File: src/rtl/bus_cycle_controller.sv
// bus_cycle_controller: 68030 asynchronous bus-cycle terminator with a table of address regions
// Ports:
//   i_clk, i_rst            clock, synchronous active-high reset
//   i_ah / i_am / i_al      address bits 31:28, 19:16 (CPU-space type), 3:1 (IACK level)
//   i_fc                    function code
//   i_as_n                  address strobe
//   i_ext_dsack0/1_n        external acknowledge for size-11 regions and vectored IACK
//   o_cs_n                  registered region selects, active-low
//   o_iack_vec_n            acknowledge strobe to the vectoring device
//   o_dsack0_n/o_dsack1_n   data transfer acknowledge
//   o_avec_n                autovector request
//   o_berr_n                bus error (driven only when BERR_TIMEOUT_EN is defined)
// Optional: define BERR_TIMEOUT_EN to enable the TIMEOUT_CYCLES bus-error timeout.
module bus_cycle_controller #(
    parameter int NUM_REGIONS = 4,
    parameter int WS_WIDTH = 4,
    parameter logic [4*NUM_REGIONS-1:0] REGION_BASE = 16'hF80E,
    parameter logic [WS_WIDTH*NUM_REGIONS-1:0] REGION_WAIT = '0,
    parameter logic [2*NUM_REGIONS-1:0] REGION_SIZE = '0,
    parameter logic [6:0] VECTORED_LEVELS = 7'b0010000,
    parameter int TIMEOUT_CYCLES = 64
) (
    input  logic                   i_clk,
    input  logic                   i_rst,
    input  logic [3:0]             i_ah,
    input  logic [3:0]             i_am,
    input  logic [2:0]             i_al,
    input  logic [2:0]             i_fc,
    input  logic                   i_as_n,
    input  logic                   i_ext_dsack0_n,
    input  logic                   i_ext_dsack1_n,
    output logic [NUM_REGIONS-1:0] o_cs_n,
    output logic                   o_iack_vec_n,
    output logic                   o_dsack0_n,
    output logic                   o_dsack1_n,
    output logic                   o_avec_n,
    output logic                   o_berr_n
);
    typedef enum logic [1:0] {S_IDLE, S_WAIT, S_ACK, S_ERR} state_t;
    state_t r_state, w_next;
    logic [NUM_REGIONS-1:0] r_cs_n, w_cs_n, w_sel;
    logic [WS_WIDTH-1:0] r_cnt, w_cnt, w_wait;
    logic [1:0] r_size, w_size, w_rsize;
    logic r_none, w_none, w_hit;
    logic r_dsack0_n, r_dsack1_n, r_avec_n, r_iack_vec_n;
    logic w_dsack0_n, w_dsack1_n, w_avec_n, w_iack_vec_n;
    logic [7:0] w_vl;
    logic w_iack, w_vec;
    assign w_vl = {VECTORED_LEVELS, 1'b0};
    assign w_iack = (i_fc == 3'b111) && (i_am == 4'hF);
    assign w_vec = w_vl[i_al];
`ifdef BERR_TIMEOUT_EN
    localparam int TW = $clog2(TIMEOUT_CYCLES + 1);
    logic [TW-1:0] r_tcnt;
    logic r_berr_n, w_berr_n;
`endif
    // Descending scan so the lowest matching region is the one that sticks.
    always_comb begin
        w_hit = 1'b0;
        w_sel = '1;
        w_wait = '0;
        w_rsize = 2'b00;
        for (int i = NUM_REGIONS - 1; i >= 0; i--) begin
            if (REGION_BASE[4*i +: 4] == i_ah) begin
                w_hit = 1'b1;
                w_sel = ~(NUM_REGIONS'(1) << i);
                w_wait = REGION_WAIT[WS_WIDTH*i +: WS_WIDTH];
                w_rsize = REGION_SIZE[2*i +: 2];
            end
        end
    end
    always_comb begin
        w_next = r_state;
        w_cs_n = r_cs_n;
        w_dsack0_n = r_dsack0_n;
        w_dsack1_n = r_dsack1_n;
        w_avec_n = r_avec_n;
        w_iack_vec_n = r_iack_vec_n;
        w_cnt = r_cnt;
        w_size = r_size;
        w_none = r_none;
`ifdef BERR_TIMEOUT_EN
        w_berr_n = r_berr_n;
`endif
        case (r_state)
            S_IDLE: begin
                if (!i_as_n) begin
                    // Size 11 doubles as "external acknowledge" mode.
                    w_next = S_WAIT;
                    w_size = 2'b11;
                    w_none = 1'b1;
                    w_cnt = '0;
                    if (w_iack) begin
                        if (w_vec) begin
                            w_iack_vec_n = 1'b0;
                            w_none = 1'b0;
                        end else begin
                            w_avec_n = 1'b0;
                            w_next = S_ACK;
                        end
                    end else if (i_fc != 3'b111 && w_hit) begin
                        w_cs_n = w_sel;
                        w_cnt = w_wait;
                        w_size = w_rsize;
                        w_none = 1'b0;
                    end
                end
            end
            S_WAIT: begin
                if (r_none) begin
                    w_next = S_WAIT;
                end else if (r_size == 2'b11) begin
                    w_dsack0_n = i_ext_dsack0_n;
                    w_dsack1_n = i_ext_dsack1_n;
                    w_next = (!i_ext_dsack0_n || !i_ext_dsack1_n) ? S_ACK : S_WAIT;
                end else if (r_cnt == '0) begin
                    w_next = S_ACK;
                    w_dsack0_n = r_size == 2'b01;
                    w_dsack1_n = r_size == 2'b00;
                end else begin
                    w_cnt = r_cnt - 1'b1;
                end
`ifdef BERR_TIMEOUT_EN
                if (w_next == S_WAIT && r_tcnt == TW'(TIMEOUT_CYCLES)) begin
                    w_next = S_ERR;
                    w_berr_n = 1'b0;
                end
`endif
            end
            default: w_next = r_state;
        endcase
        // AS_n negation ends the cycle from any non-idle state, abort included.
        if (r_state != S_IDLE && i_as_n) begin
            w_next = S_IDLE;
            w_cs_n = '1;
            w_dsack0_n = 1'b1;
            w_dsack1_n = 1'b1;
            w_avec_n = 1'b1;
            w_iack_vec_n = 1'b1;
`ifdef BERR_TIMEOUT_EN
            w_berr_n = 1'b1;
`endif
        end
    end
    always_ff @(posedge i_clk) begin
        if (i_rst) begin
            r_state <= S_IDLE;
            r_cs_n <= '1;
            r_dsack0_n <= 1'b1;
            r_dsack1_n <= 1'b1;
            r_avec_n <= 1'b1;
            r_iack_vec_n <= 1'b1;
            r_cnt <= '0;
            r_size <= 2'b00;
            r_none <= 1'b0;
        end else begin
            r_state <= w_next;
            r_cs_n <= w_cs_n;
            r_dsack0_n <= w_dsack0_n;
            r_dsack1_n <= w_dsack1_n;
            r_avec_n <= w_avec_n;
            r_iack_vec_n <= w_iack_vec_n;
            r_cnt <= w_cnt;
            r_size <= w_size;
            r_none <= w_none;
        end
    end
`ifdef BERR_TIMEOUT_EN
    // Holds the number of edges since IDLE exit while the cycle is open.
    always_ff @(posedge i_clk) begin
        if (i_rst) begin
            r_tcnt <= '0;
            r_berr_n <= 1'b1;
        end else begin
            r_tcnt <= (r_state == S_IDLE) ? TW'(1) : r_tcnt + TW'(1);
            r_berr_n <= w_berr_n;
        end
    end
    assign o_berr_n = r_berr_n;
`else
    assign o_berr_n = 1'b1;
`endif
    assign o_cs_n = r_cs_n;
    assign o_iack_vec_n = r_iack_vec_n;
    assign o_dsack0_n = r_dsack0_n;
    assign o_dsack1_n = r_dsack1_n;
    assign o_avec_n = r_avec_n;
endmodule

File: config.mk
export PLATFORM = asap7
export DESIGN_NAME = bus_cycle_controller
export DESIGN_NICKNAME = d
export VERILOG_FILES = /design/src/rtl/bus_cycle_controller.sv
export SDC_FILE = /design/constraint.sdc
export NUM_CORES = 1
export LEC_CHECK = 0
export ABC_AREA = 1
export ABC_CLOCK_PERIOD_IN_PS = 869
export BUFFER_PORTS_ARGS = -buffer_cell BUFx2_ASAP7_75t_R
export CORE_ASPECT_RATIO = 1.5
export CORE_UTILIZATION = 39
export CORNER = WC
export CTS_BUF_LIST = BUFx16f_ASAP7_75t_R
export CTS_CLUSTER_DIAMETER = 8
export CTS_CLUSTER_SIZE = 14
export DETAILED_ROUTE_END_ITERATION = 8
export HOLD_SLACK_MARGIN = 15.0
export PLACE_DENSITY_LB_ADDON = 0.12
export SETUP_SLACK_MARGIN = 2.0
export SYNTH_ARGS = -nofsm -noshare
export SYNTH_HDL_FRONTEND = slang
export SYNTH_SLANG_ARGS = --single-unit
File: constraint.sdc
# times in ps, capacitances in fF
create_clock -name i_clk -period 869 [get_ports i_clk]
set_input_delay 130.35 -clock i_clk [delete_from_list [all_inputs] [get_ports i_clk]]
set_output_delay 130.35 -clock i_clk [all_outputs]
set_load 2 [all_outputs]
==> tab_implementation.tex, run 1 <==
\begin{tabular}{lr}
\hline
Metric & Value \\
\hline
\multicolumn{2}{l}{\textbf{Finish}} \\
\quad Most frequent standard cell in the layout excluding fill and tap cells & INVx1 \\
\quad Most frequent cells in the layout & INVx1, BUFx2, DFFHQNx1 \\
\quad Final net count & 188 \\
\quad Design area & 20.9 um\^{}2 \\
\quad Utilization after layout & 50.5\% \\
\quad Layout overhead on the synthesized area & 26.4\% \\
\quad Share of cells above drive strength 1 & 32.1\% \\
\quad Antenna Cells & 0 \\
\quad Filler-free cell count of the finished design & 226 \\
\multicolumn{2}{l}{\textbf{Worst setup path}} \\
\quad CP top delay family & flip-flops \\
\quad RR Startpoint & r\_state[1] \\
\quad Sum of buffers and inverters on the critical path & 1 \\
\quad Critical Path, Cell by Cell & NAND2x2 > AO21x1 > INVx1 > NAND3x1 \\
\quad Start point of the critical path & r\_state[1] \\
\quad Arrival time of data at the critical path endpoint & 393 ps \\
\quad Required time reported for the critical path endpoint & 894 ps \\
\quad Maximum net fanout on the critical path & 7 \\
\quad Delay of the slowest cell on the worst path & 111 ps \\
\quad Critical Path Source Type & flop \\
\quad Critical path capture point type & flop \\
\quad Slack of the worst reg-to-reg path & 501 ps \\
\quad Highest-delay cell along the critical path & DFFHQNx1 \\
\quad Category of the most critical setup path & flop to flop \\
\multicolumn{2}{l}{\textbf{GRT}} \\
\quad Gr ovfl total & 0 \\
\quad Largest net degree at the start of global routing & 10 \\
\quad Global-route wire length before repair & 484 um \\
\quad Total routing resource utilization after global routing & 5.31\% \\
\quad Number of global-route vias before repair & 1,206 \\
\multicolumn{2}{l}{\textbf{Worst hold path}} \\
\quad Path category of the worst min-delay check & flop to flop \\
\quad Worst Min Path Start & o\_iack\_vec\_n \\
\multicolumn{2}{l}{\textbf{Logic synthesis}} \\
\quad Primary flip-flop cell chosen by synthesis mapping & DFFHQNx1 \\
\quad Area of the mapped netlist & 16.5 um\^{}2 \\
\quad Most area-hungry cell type in the Yosys netlist & DFFHQNx1 \\
\quad Count of synthesis-stage warnings from yosys & 1 \\
\quad Synth top area cells & DFFHQNx1, OAI21x1, AOI21x1 \\
\quad Syn nets & 160 \\
\quad Proportion of synthesized chip area in sequential cells & 28.2\% \\
\quad Mean cell area of the mapped netlist & 0.117 um\^{}2 \\
\quad Cell count after synthesis & 141 \\
\quad Fraction of synthesis flops using an asynchronous set or reset pin & 0\% \\
\quad Number of distinct library cells after synthesis & 23 \\
\quad Share of the synthesized area in the top cell type & 28.2\% \\
\quad Post-synthesis sequential element count & 16 \\
\multicolumn{2}{l}{\textbf{STA}} \\
\quad Count of endpoints failing setup in the final report & 0 \\
\quad Fin Clk Skew & 1.84 ps \\
\quad Slew headroom & 61.7\% \\
\quad Final worst path period share & 42.3\% \\
\quad Number of max-slew violations in the final report & 0 \\
\quad Pin slew with the least headroom to its limit & 123 ps \\
\quad Final sum of negative setup slack & 0 ps \\
\quad Shortest period the worst path allows & 368 ps \\
\quad Setup repair after global routing missed its margin & false \\
\quad Hold violation total from the final report & 0 \\
\quad Timing-limited maximum frequency & 2720 MHz \\
\multicolumn{2}{l}{\textbf{Power}} \\
\quad Peak VDD IR & 2.37 mV \\
\quad Standby leakage power & 221 nW \\
\quad Power Density & 5960 mW/mm\^{}2 \\
\quad Total power consumption of the routed design & 0.125 mW \\
\multicolumn{2}{l}{\textbf{Drt}} \\
\quad Number of nets still failing antenna checks after routing & 0 \\
\quad Total vias in the final route & 1,119 \\
\quad Final routed DRC violation total & 0 \\
\quad DRC marker count from the first detailed-route iteration & 33 \\
\quad Vias per inst & 4.95 \\
\quad Wirelength, routed & 278 um \\
\quad Detailed-router iteration count before antenna repair & 2 \\
\quad WL/cell & 1.23 um \\
\multicolumn{2}{l}{\textbf{Clocking}} \\
\quad Master cell of the clock root buffer & BUFx16f \\
\quad TritonCTS sink count & 16 \\
\quad Post-CTS setup buffer count & 0 \\
\quad Insertion delay of the later-clocked pin in the worst-skew pair & 49 ps \\
\quad Buffer levels on the longest clock path & 2 \\
\quad Cts bufs inserted & 3 \\
\quad CTS-repair resized insts & 0 \\
\quad Clock transition at the registers of the reported paths & 14 ps \\
\quad Level count of the clock H-tree & 1 \\
\quad CTS tree & done \\
\quad Hold bufs inserted after CTS & 0 \\
\multicolumn{2}{l}{\textbf{Run status}} \\
\quad Run status & finished clean \\
\multicolumn{2}{l}{\textbf{Placement}} \\
\quad Input/output buffers & 26 \\
\quad Placed Cells incl. Taps & 222 \\
\quad DP Area & 19.9 um\^{}2 \\
\quad Detail Placement HPWL & 245 um \\
\quad GP Congestion & 0.507 \\
\multicolumn{2}{l}{\textbf{Floorplanning}} \\
\quad Number of core rows & 29 \\
\quad Ports & 28 \\
\quad Vertical die dimension & 9.98 um \\
\quad Die Area & 73.0 um\^{}2 \\
\quad Placeable Area & 41.4 um\^{}2 \\
\quad Initial core utilization & 39.9\% \\
\quad Horizontal extent of the die & 7.32 um \\
\multicolumn{2}{l}{\textbf{Job}} \\
\quad Max-Cap Viols & 0 \\
\hline
\end{tabular}
per-stage QoR:
step,hold WS [ps],setup WS [ps]
2_1_floorplan,74.8,522
3_3_place_gp,77.6,477
3_5_place_dp,78.8,476
4_1_cts,79.1,499
5_1_grt,82.0,485
6_report,78.7,501
synth_stat cells (all sizes together) (3+ instances only):
cell    number
INV         30
NAND2       19
NOR2        17
DFFHQN      16
OAI21       14
AOI21       11
AND2         7
NAND3        7
AO21         3
BUF          3
NOR3         3
OR3          3
logic make-up (layout without fill, tap and decap cells):
group                  Yosys count  after routing  synth area share (%)
and+or+nand+nor                 60             60                  40.4
DFF                             16             16                  28.2
AOI/OAI and AO/OA               31             31                  21.5
other                            1              1                 0.264
buffers and inverters           33             60                  9.60
final cells by class:
| cell class | count | area (um^2) |
|---|---|---|
| inverter | 30 | 1.36 |
| clock inverter | 1 | 0.0583 |
| fill | 246 | 20.5 |
| tap | 58 | 1.69 |
| multi-input combinational | 91 | 10.2 |
| sequential | 16 | 4.67 |
| clock buffer | 3 | 0.962 |
| timing repair buffer | 26 | 1.90 |
| tie | 1 | 0.0437 |
routing by layer:
| metal | GRT usage, % | part of all wire (%) | wire length, um | vias to the layer above |
|---|---|---|---|---|
| M1 | - | - | - | 490 |
| M2 | 9.22 | 32 | 90 | 579 |
| M3 | 11.8 | 56 | 156 | 32 |
| M4 | 2.07 | 5.8 | 16 | 18 |
| M5 | 2.40 | 5.4 | 15 | 0 |
| M6 | 0 | 0 | 0 | 0 |
| M7 | 0 | 0 | 0 | - |
registers in the layout, summed over array words and instances (netlist names):
name and count:
o_cs_n 4, r_cnt 4, r_state 2, o_avec_n 1, o_dsack0_n 1, o_dsack1_n 1, o_iack_vec_n 1, r_none 1
r_size 1
path summary, 6_finish.rpt:
kind	endpoint	cells after the start
setup / recovery	o_dsack1_n	4
hold / removal	o_iack_vec_n	1
setup reg to reg	o_dsack1_n	4
hold reg to reg	o_iack_vec_n	1
power by group:
part | internal (mW) | leakage (nW) | switching (mW) | total [mW]
sequential | 0.0275 | 48.9 | 0.00613 | 0.0337
combinational | 0.0249 | 150 | 0.0399 | 0.0649
clock | 0.0189 | 21.9 | 0.00727 | 0.0262
total | 0.0713 | 221 | 0.0533 | 0.125
Note: power is estimated with default switching activity, not from simulation.
==> inputs of run 2 (changes only) <==
Settings changed: ABC_AREA 1 to 0, ABC_CLOCK_PERIOD_IN_PS 869 to 365.
Clock period 869 ps to 365 ps, I/O delays scaled along.
==> run 2 against run 1 <==
Against the previous run: clock skew about the same; wire length is 2.9% lower; flip-flop and latch count did not move; synthesized cell count is 23% lower; global-route usage increased by 0.11 points; final cell count down 16%; sequential share of layout area is 3.5 points higher; core utilization increased by 3.0 points; register-to-register slack got worse by 470 ps; highest routed layer unchanged; total power grew 13%; critical endpoint is now r_size[0]; worst hold slack got worse by 27 ps.
==> tab_implementation.tex, run 2 <==
\begin{tabular}{lr}
\hline
Metric & Value \\
\hline
\multicolumn{2}{l}{\textbf{Finish}} \\
\quad Count of fill cells added during filler insertion & 201 (-18\%) \\
\quad Most frequent cells in the layout & BUFx2, INVx1, DFFHQNx1 \\
\quad Area of combinational cells with multiple inputs & 7.87 um\^{}2 (-23\%) \\
\quad Register Area & 4.67 um\^{}2 (unchanged) \\
\quad Antenna Cells & 0 (unchanged) \\
\quad Layout overhead on the synthesized area & 30.3\% \\
\quad Utilization after layout & 53.5\% (+3.0 points) \\
\quad Share of cells above drive strength 1 & 39.4\% (+7.3 points) \\
\quad Final net count & 157 (-16\%) \\
\quad Most frequent standard cell in the layout excluding fill and tap cells & BUFx2 \\
\quad Filler-free cell count of the finished design & 189 (-16\%) \\
\multicolumn{2}{l}{\textbf{Floorplanning}} \\
\quad Ports & 28 (unchanged) \\
\quad Placeable Area & 33.7 um\^{}2 (-19\%) \\
\quad Number of core rows & 26 (-10\%) \\
\quad Initial core utilization & 41.1\% (+1.1 points) \\
\quad Horizontal extent of the die & 6.87 um (-6.2\%) \\
\quad Die Area & 63.8 um\^{}2 (-13\%) \\
\quad Vertical die dimension & 9.30 um (-6.8\%) \\
\multicolumn{2}{l}{\textbf{Worst setup path}} \\
\quad Arrival time of data at the critical path endpoint & 356 ps (-37 ps) \\
\quad Depth of the critical timing path with buffers and inverters included & 5 (+1) \\
\quad Critical Path Source Type & flop \\
\quad Maximum net fanout on the critical path & 6 (-1) \\
\quad Required time reported for the critical path endpoint & 390 ps (-504 ps) \\
\quad Delay of the slowest cell on the worst path & 110 ps (about the same) \\
\quad R2r endpoint & r\_size[0] \\
\quad Critical Path, Cell by Cell & NAND2x2 > OR2x2 > AOI211x1 > BUFx2 > AOI211x1 \\
\quad RR Startpoint & r\_state[1] \\
\quad Sum of buffers and inverters on the critical path & 1 (unchanged) \\
\quad Critical path capture point type & flop \\
\quad Start point of the critical path & r\_state[1] \\
\quad CP top delay family & flip-flops \\
\quad Most repeated library cell on the critical path & AOI211x1 \\
\quad Slack of the worst reg-to-reg path & 34 ps (-467 ps) \\
\quad Category of the most critical setup path & flop to flop \\
\quad Worst Setup EP & r\_size[0] \\
\quad Highest-delay cell along the critical path & DFFHQNx1 \\
\quad Number of cells on the worst reg-to-reg path & 5 (+1) \\
\multicolumn{2}{l}{\textbf{Power}} \\
\quad Cell internal power dissipation & 0.103 mW (+45\%) \\
\quad Peak VDD IR & 3.95 mV (+67\%) \\
\quad Part of the power in the clock network & 43.6\% (+23 points) \\
\quad Standby leakage power & 207 nW (-6.2\%) \\
\quad Switching share of power & 26.8\% (-16 points) \\
\quad Sequential group share of total power & 34.8\% (+7.8 points) \\
\quad Total power consumption of the routed design & 0.142 mW (+13\%) \\
\quad Power Density & 7840 mW/mm\^{}2 (+31\%) \\
\quad Switch Pwr & 0.0379 mW (-29\%) \\
\quad Comb power frac & 21.5\% (-31 points) \\
\multicolumn{2}{l}{\textbf{Logic synthesis}} \\
\quad Simple-gate share of the synthesized area & 33.3\% (-7.2 points) \\
\quad Synthesized-area fraction occupied by xor and xnor cells & 0\% (unchanged) \\
\quad Primary flip-flop cell chosen by synthesis mapping & DFFHQNx1 \\
\quad Main combinational cell family by area after synthesis & simple AND/OR/NAND/NOR gates \\
\quad Most frequent cell after synthesis & INVx1 \\
\quad Cell count after synthesis & 108 (-23\%) \\
\quad Area of the mapped netlist & 13.9 um\^{}2 (-16\%) \\
\quad Count of synthesis-stage warnings from yosys & 1 (unchanged) \\
\quad Compound-gate portion of the synthesized area & 23.6\% (+2.1 points) \\
\quad Adder and majority gate portion of the synthesized area & 0\% (unchanged) \\
\quad Share of the synthesized area in the top cell type & 33.7\% (+5.5 points) \\
\quad Number of distinct library cells after synthesis & 32 (+39\%) \\
\quad Synth top area cells & DFFHQNx1, NAND2x1, INVx1 \\
\quad Fraction of synthesis flops using an asynchronous set or reset pin & 0\% (unchanged) \\
\quad Commonest cells in the netlist & INVx1, DFFHQNx1, NAND2x1 \\
\quad Proportion of synthesized chip area in sequential cells & 33.7\% (+5.5 points) \\
\quad Mean cell area of the mapped netlist & 0.128 um\^{}2 (+9.3\%) \\
\quad Post-synthesis sequential element count & 16 (unchanged) \\
\quad Syn nets & 127 (-21\%) \\
\quad Most area-hungry cell type in the Yosys netlist & DFFHQNx1 \\
\multicolumn{2}{l}{\textbf{STA}} \\
\quad Shortest period the worst path allows & 331 ps (-36.7 ps) \\
\quad Timing-limited maximum frequency & 3020 MHz (+11\%) \\
\quad Number of max-slew violations in the final report & 0 (unchanged) \\
\quad Pin slew with the least headroom to its limit & 146 ps (+23.6 ps) \\
\quad Final sum of negative setup slack & 0 ps (unchanged) \\
\quad Setup repair after global routing missed its margin & false \\
\quad Slew headroom & 54.3\% (-7.4 points) \\
\quad Final hold slack & 51.5 ps (-27.2 ps) \\
\quad Fin Clk Skew & 1.89 ps (+0.0420 ps) \\
\quad Final worst path period share & 90.6\% (+48 points) \\
\quad Count of endpoints failing setup in the final report & 0 (unchanged) \\
\quad Hold violation total from the final report & 0 (unchanged) \\
\multicolumn{2}{l}{\textbf{Clocking}} \\
\quad Insertion delay of the later-clocked pin in the worst-skew pair & 49 ps (about the same) \\
\quad Buffer levels on the longest clock path & 2 (unchanged) \\
\quad Level count of the clock H-tree & 1 (unchanged) \\
\quad Master cell of the clock root buffer & BUFx16f \\
\quad Post-CTS setup buffer count & 0 (unchanged) \\
\quad Clock transition at the registers of the reported paths & 14 ps (about the same) \\
\quad Cts bufs inserted & 3 (unchanged) \\
\quad TritonCTS sink count & 16 (unchanged) \\
\quad CTS-repair resized insts & 0 (unchanged) \\
\quad Hold bufs inserted after CTS & 0 (unchanged) \\
\quad CTS tree & done \\
\multicolumn{2}{l}{\textbf{Drt}} \\
\quad DRC marker count from the first detailed-route iteration & 14 (-58\%) \\
\quad Wirelength, routed & 270 um (-2.9\%) \\
\quad Total vias in the final route & 1,064 (-4.9\%) \\
\quad Number of nets still failing antenna checks after routing & 0 (unchanged) \\
\quad Final routed DRC violation total & 0 (unchanged) \\
\quad Vias per inst & 5.63 (+14\%) \\
\quad Detailed-router iteration count before antenna repair & 3 (+1) \\
\quad WL/cell & 1.43 um (+16\%) \\
\multicolumn{2}{l}{\textbf{Worst hold path}} \\
\quad Path category of the worst min-delay check & input pin to flop \\
\quad Worst Min Path Start & i\_rst \\
\multicolumn{2}{l}{\textbf{Run status}} \\
\quad Run status & finished clean \\
\multicolumn{2}{l}{\textbf{Placement}} \\
\quad Input/output buffers & 26 (unchanged) \\
\quad Detail Placement HPWL & 230 um (-6.2\%) \\
\quad GP Congestion & 0.490 (-3.4\%) \\
\quad Placed Cells incl. Taps & 185 (-17\%) \\
\multicolumn{2}{l}{\textbf{GRT}} \\
\quad Gr ovfl total & 0 (unchanged) \\
\quad Global-route wire length before repair & 457 um (-5.6\%) \\
\quad Largest net degree at the start of global routing & 11 (+1) \\
\quad Total routing resource utilization after global routing & 5.42\% (+0.11 points) \\
\quad Number of global-route vias before repair & 1,089 (-9.7\%) \\
\multicolumn{2}{l}{\textbf{Job}} \\
\quad Max-Cap Viols & 0 (unchanged) \\
\hline
\end{tabular}
[run 2: cell count changes after synthesis, moves of 4 or more]
| cell | delta |
|---|---|
| INVx1 | -11 |
| NOR2x2 | -7 |
| AOI21x1 | -8 |
| NOR2x1 | -9 |
| OAI21x1 | -10 |
| NAND2x2 | -4 |
| NAND2x1 | -4 |
| AND2x2 | -4 |
| OR5x2 | +4 |
[run 2: stage by stage]
step	setup slack [ps]	cell area, um^2
final	34.2	18.1
after global routing	14.9	18.1
after CTS	32.5	18.1
after detailed placement	31.4	17.0
after global placement	35.5	17.0
after floorplan	26.5	13.9
[run 2: worst reg2reg max path, stage by stage (launching register included)]
cell and delay [ps]:
DFFHQNx1 110, NAND2x2 41, OR2x2 48, AOI211x1 33
BUFx2 53, AOI211x1 22
[run 2: how the worst min path moves through the flow]
| stage | to | slack, ps | depth (start not counted) |
|---|---|---|---|
| floorplan | r_state[0] | 72 | 2 |
| global placement | o_avec_n | 78 | 1 |
| detailed placement | o_avec_n | 77 | 1 |
| CTS | r_size[0] | 49 | 2 |
| global route | r_size[0] | 54 | 2 |
| finish | r_size[0] | 51 | 2 |
[run 2: final cells by class]
class                   instances  share of cell area [%]
inverters                      17                    4.12
flip-flops and latches         16                    25.8
multi-input cells              69                    43.6
tie cells                       1                   0.242
repair buffers                 30                    12.1
clock buffers                   3                    5.33
well taps                      52                    8.40
clock inverters                 1                   0.323
[run 2: kinds of logic (layout without fill, tap and decap cells)]
kind of cell	count (synthesis)	count (layout)
DFF	16	16
other	1	1
and+or+nand+nor	43	43
AOI/OAI and AO/OA	26	26
buffers and inverters	22	51
[run 2: layer usage]
metal | global-route usage, % | vias up | routed length [um] | part of all wire [%]
M1 | - | 436 | - | -
M2 | 9.67 | 562 | 90 | 33
M3 | 12.4 | 47 | 149 | 55
M4 | 1.08 | 19 | 12 | 4.4
M5 | 2.84 | 0 | 18 | 6.7
M6 | 0 | 0 | 0 | 0
M7 | 0 | - | 0 | 0
[run 2: power groups by stage]
stage | Combinational [mW] | Clock, mW | Sequential, mW
2_1_floorplan | 0.0268 | 0 | 0.0491
3_3_place_gp | 0.0303 | 0 | 0.0502
3_5_place_dp | 0.0306 | 0 | 0.0502
4_1_cts | 0.0308 | 0.0623 | 0.0493
5_1_grt | 0.0323 | 0.0635 | 0.0496
6_report | 0.0305 | 0.0618 | 0.0493
==> inputs of run 3 (changes only) <==
Settings changed: ABC_AREA 0 to 1.
==> run 3 against run 2 <==
Against the previous run: critical path depth up 1; first-iteration DRC count grew 14%; core utilization shrank 1.6 points; via count increased by 11%; clock power increased by 0.6%; wire length rose by 8.5%; die area increased by 14%; sequential share of layout area fell by 4.2 points; maximum frequency decreased by 4.8%; global-route usage grew 0.089 points; largest cell class unchanged.
==> tab_implementation.tex, run 3 (same netlist as run 1, synthesis figures left out) <==
\begin{tabular}{lr}
\hline
Metric & Value \\
\hline
\multicolumn{2}{l}{\textbf{Drt}} \\
\quad Total vias in the final route & 1,182 (+11\%) \\
\quad Number of nets still failing antenna checks after routing & 0 (unchanged) \\
\quad Wirelength, routed & 293 um (+8.5\%) \\
\quad DRC marker count from the first detailed-route iteration & 16 (+2) \\
\quad Detailed-router iteration count before antenna repair & 2 (-1) \\
\quad Vias per inst & 5.05 (-10\%) \\
\quad Final routed DRC violation total & 0 (unchanged) \\
\quad WL/cell & 1.25 um (-12\%) \\
\multicolumn{2}{l}{\textbf{Placement}} \\
\quad DP Area & 20.3 um\^{}2 (+19\%) \\
\quad GP Congestion & 0.481 (-1.8\%) \\
\quad Detail Placement HPWL & 260 um (+13\%) \\
\quad Place WS & 12.5 ps (-18.9 ps) \\
\quad Input/output buffers & 26 (unchanged) \\
\multicolumn{2}{l}{\textbf{GRT}} \\
\quad Gr ovfl total & 0 (unchanged) \\
\quad Number of global-route vias before repair & 1,221 (+12\%) \\
\quad Global routing usage on M4 & 2.43\% (+1.4 points) \\
\quad Largest net degree at the start of global routing & 10 (-1) \\
\quad Layer carrying the most global-route usage & M3 \\
\quad M3 GRT Util & 12.0\% (-0.46 points) \\
\quad Total routing resource utilization after global routing & 5.51\% (+0.089 points) \\
\quad M2 GRT Util & 9.78\% (+0.10 points) \\
\quad Global-route wire length before repair & 505 um (+11\%) \\
\multicolumn{2}{l}{\textbf{Worst setup path}} \\
\quad Maximum net fanout on the critical path & 8 (+2) \\
\quad Critical path capture point type & flop \\
\quad Arrival time of data at the critical path endpoint & 390 ps (+35 ps) \\
\quad Number of cells on the worst reg-to-reg path & 6 (+1) \\
\quad Start point of the critical path & r\_state[1] \\
\quad RR Startpoint & r\_state[1] \\
\quad Worst Setup EP & r\_cnt[3] \\
\quad Critical Path Source Type & flop \\
\quad R2r endpoint & r\_cnt[3] \\
\quad Slack of the worst reg-to-reg path & 17 ps (-17 ps) \\
\quad Required time reported for the critical path endpoint & 408 ps (+18 ps) \\
\quad Category of the most critical setup path & flop to flop \\
\multicolumn{2}{l}{\textbf{Floorplanning}} \\
\quad Vertical die dimension & 9.98 um (+7.3\%) \\
\quad Ports & 28 (unchanged) \\
\quad Initial core utilization & 39.9\% (-1.1 points) \\
\quad Number of core rows & 29 (+12\%) \\
\quad Die Area & 73.0 um\^{}2 (+14\%) \\
\quad Horizontal extent of the die & 7.32 um (+6.6\%) \\
\quad Placeable Area & 41.4 um\^{}2 (+23\%) \\
\multicolumn{2}{l}{\textbf{Finish}} \\
\quad Layout overhead on the synthesized area & 30.0\% \\
\quad Final net count & 196 (+25\%) \\
\quad Count of fill cells added during filler insertion & 234 (+16\%) \\
\quad Utilization after layout & 51.9\% (-1.6 points) \\
\quad Most frequent standard cell in the layout excluding fill and tap cells & BUFx2 \\
\quad Most frequent cells in the layout & BUFx2, INVx1, DFFHQNx1 \\
\quad Antenna Cells & 0 (unchanged) \\
\quad Share of cells above drive strength 1 & 35.2\% (-4.2 points) \\
\quad Design area & 21.5 um\^{}2 (+19\%) \\
\multicolumn{2}{l}{\textbf{Power}} \\
\quad Peak VDD IR & 7.88 mV (+99\%) \\
\quad Standby leakage power & 230 nW (+11\%) \\
\quad Power Density & 14,400 mW/mm\^{}2 (+83\%) \\
\multicolumn{2}{l}{\textbf{STA}} \\
\quad Count of endpoints failing setup in the final report & 0 (unchanged) \\
\quad Final sum of negative setup slack & 0 ps (unchanged) \\
\quad Slew headroom & 70.9\% (+17 points) \\
\quad Timing-limited maximum frequency & 2880 MHz (-4.8\%) \\
\quad Fin Clk Skew & 2.09 ps (+0.208 ps) \\
\quad Final setup slack of the worst path & 17.4 ps (-16.8 ps) \\
\quad Hold violation total from the final report & 0 (unchanged) \\
\quad Final worst path period share & 95.2\% (+4.6 points) \\
\quad Number of max-slew violations in the final report & 0 (unchanged) \\
\quad Shortest period the worst path allows & 348 ps (+16.8 ps) \\
\quad Setup repair after global routing missed its margin & false \\
\quad Pin slew with the least headroom to its limit & 93.1 ps (-53.0 ps) \\
\multicolumn{2}{l}{\textbf{Clocking}} \\
\quad TritonCTS sink count & 16 (unchanged) \\
\quad Clock transition at the registers of the reported paths & 14 ps (about the same) \\
\quad Insertion delay of the later-clocked pin in the worst-skew pair & 50 ps (about the same) \\
\quad Master cell of the clock root buffer & BUFx16f \\
\quad Level count of the clock H-tree & 1 (unchanged) \\
\quad Buffer levels on the longest clock path & 2 (unchanged) \\
\quad Cts bufs inserted & 3 (unchanged) \\
\quad Hold bufs inserted after CTS & 0 (unchanged) \\
\quad CTS tree & done \\
\multicolumn{2}{l}{\textbf{Job}} \\
\quad Max-Cap Viols & 0 (unchanged) \\
\multicolumn{2}{l}{\textbf{Worst hold path}} \\
\quad Path category of the worst min-delay check & input pin to flop \\
\multicolumn{2}{l}{\textbf{Run status}} \\
\quad Run status & finished clean \\
\hline
\end{tabular}
==> run 3: routing by layer <==
layer / up-vias / routed length, um
M5: 0 / 17
M2: 610 / 95
M4: 21 / 20
M7: - / 0
M6: 0 / 0
M1: 506 / -
M3: 45 / 159
==> run 3: repair_timing <==
item	in CTS	in global routing
setup buffers	0	2
resized for setup	0	0
endpoints found under the setup margin	0	4
==> run 3: worst min path at each step <==
stage / from / endpoint / slack [ps] / depth (start not counted)
finish: i_rst / r_none / 31 / 2
floorplan: i_rst / r_none / 46 / 1
CTS: i_rst / r_none / 31 / 2
detailed placement: o_iack_vec_n / o_iack_vec_n / 78 / 1
global placement: o_iack_vec_n / o_iack_vec_n / 77 / 1
global route: i_rst / r_none / 33 / 2
==> run 3: power breakdown <==
part           switching [mW]  internal (mW)  leakage, nW
Sequential             0.0129         0.0656         48.9
Combinational           0.101         0.0664          159
Clock                  0.0173         0.0449         21.9
Total                   0.132          0.177          230
==> run 3: through the flow <==
step           power, mW  std cells  hold WS, ps
5_1_grt            0.321        234         32.7
2_1_floorplan      0.219        141         46.1
6_report           0.309        234         31.2
3_3_place_gp       0.244        228         76.8
4_1_cts            0.308        232         31.2
3_5_place_dp       0.246        228         78.5
==> run 3: critical path, stage by stage (launching register included) <==
cell and delay (ps):
DFFHQNx1 109, INVx2 34, NOR2x2 35, OAI21x1 47, NAND2x2 51, AND2x2 47
NOR2x2 16
==> run 3: final cells by class <==
| cell class | instances | area [um^2] | area share, % |
|---|---|---|---|
| clock buffers | 3 | 0.962 | 4.47 |
| clock inverters | 1 | 0.0583 | 0.271 |
| inverters | 30 | 1.36 | 6.31 |
| multi-input cells | 91 | 10.2 | 47.7 |
| flip-flops and latches | 16 | 4.67 | 21.7 |
| well taps | 58 | 1.69 | 7.86 |
| tie cells | 1 | 0.0437 | 0.203 |
| repair buffers | 34 | 2.48 | 11.5 |
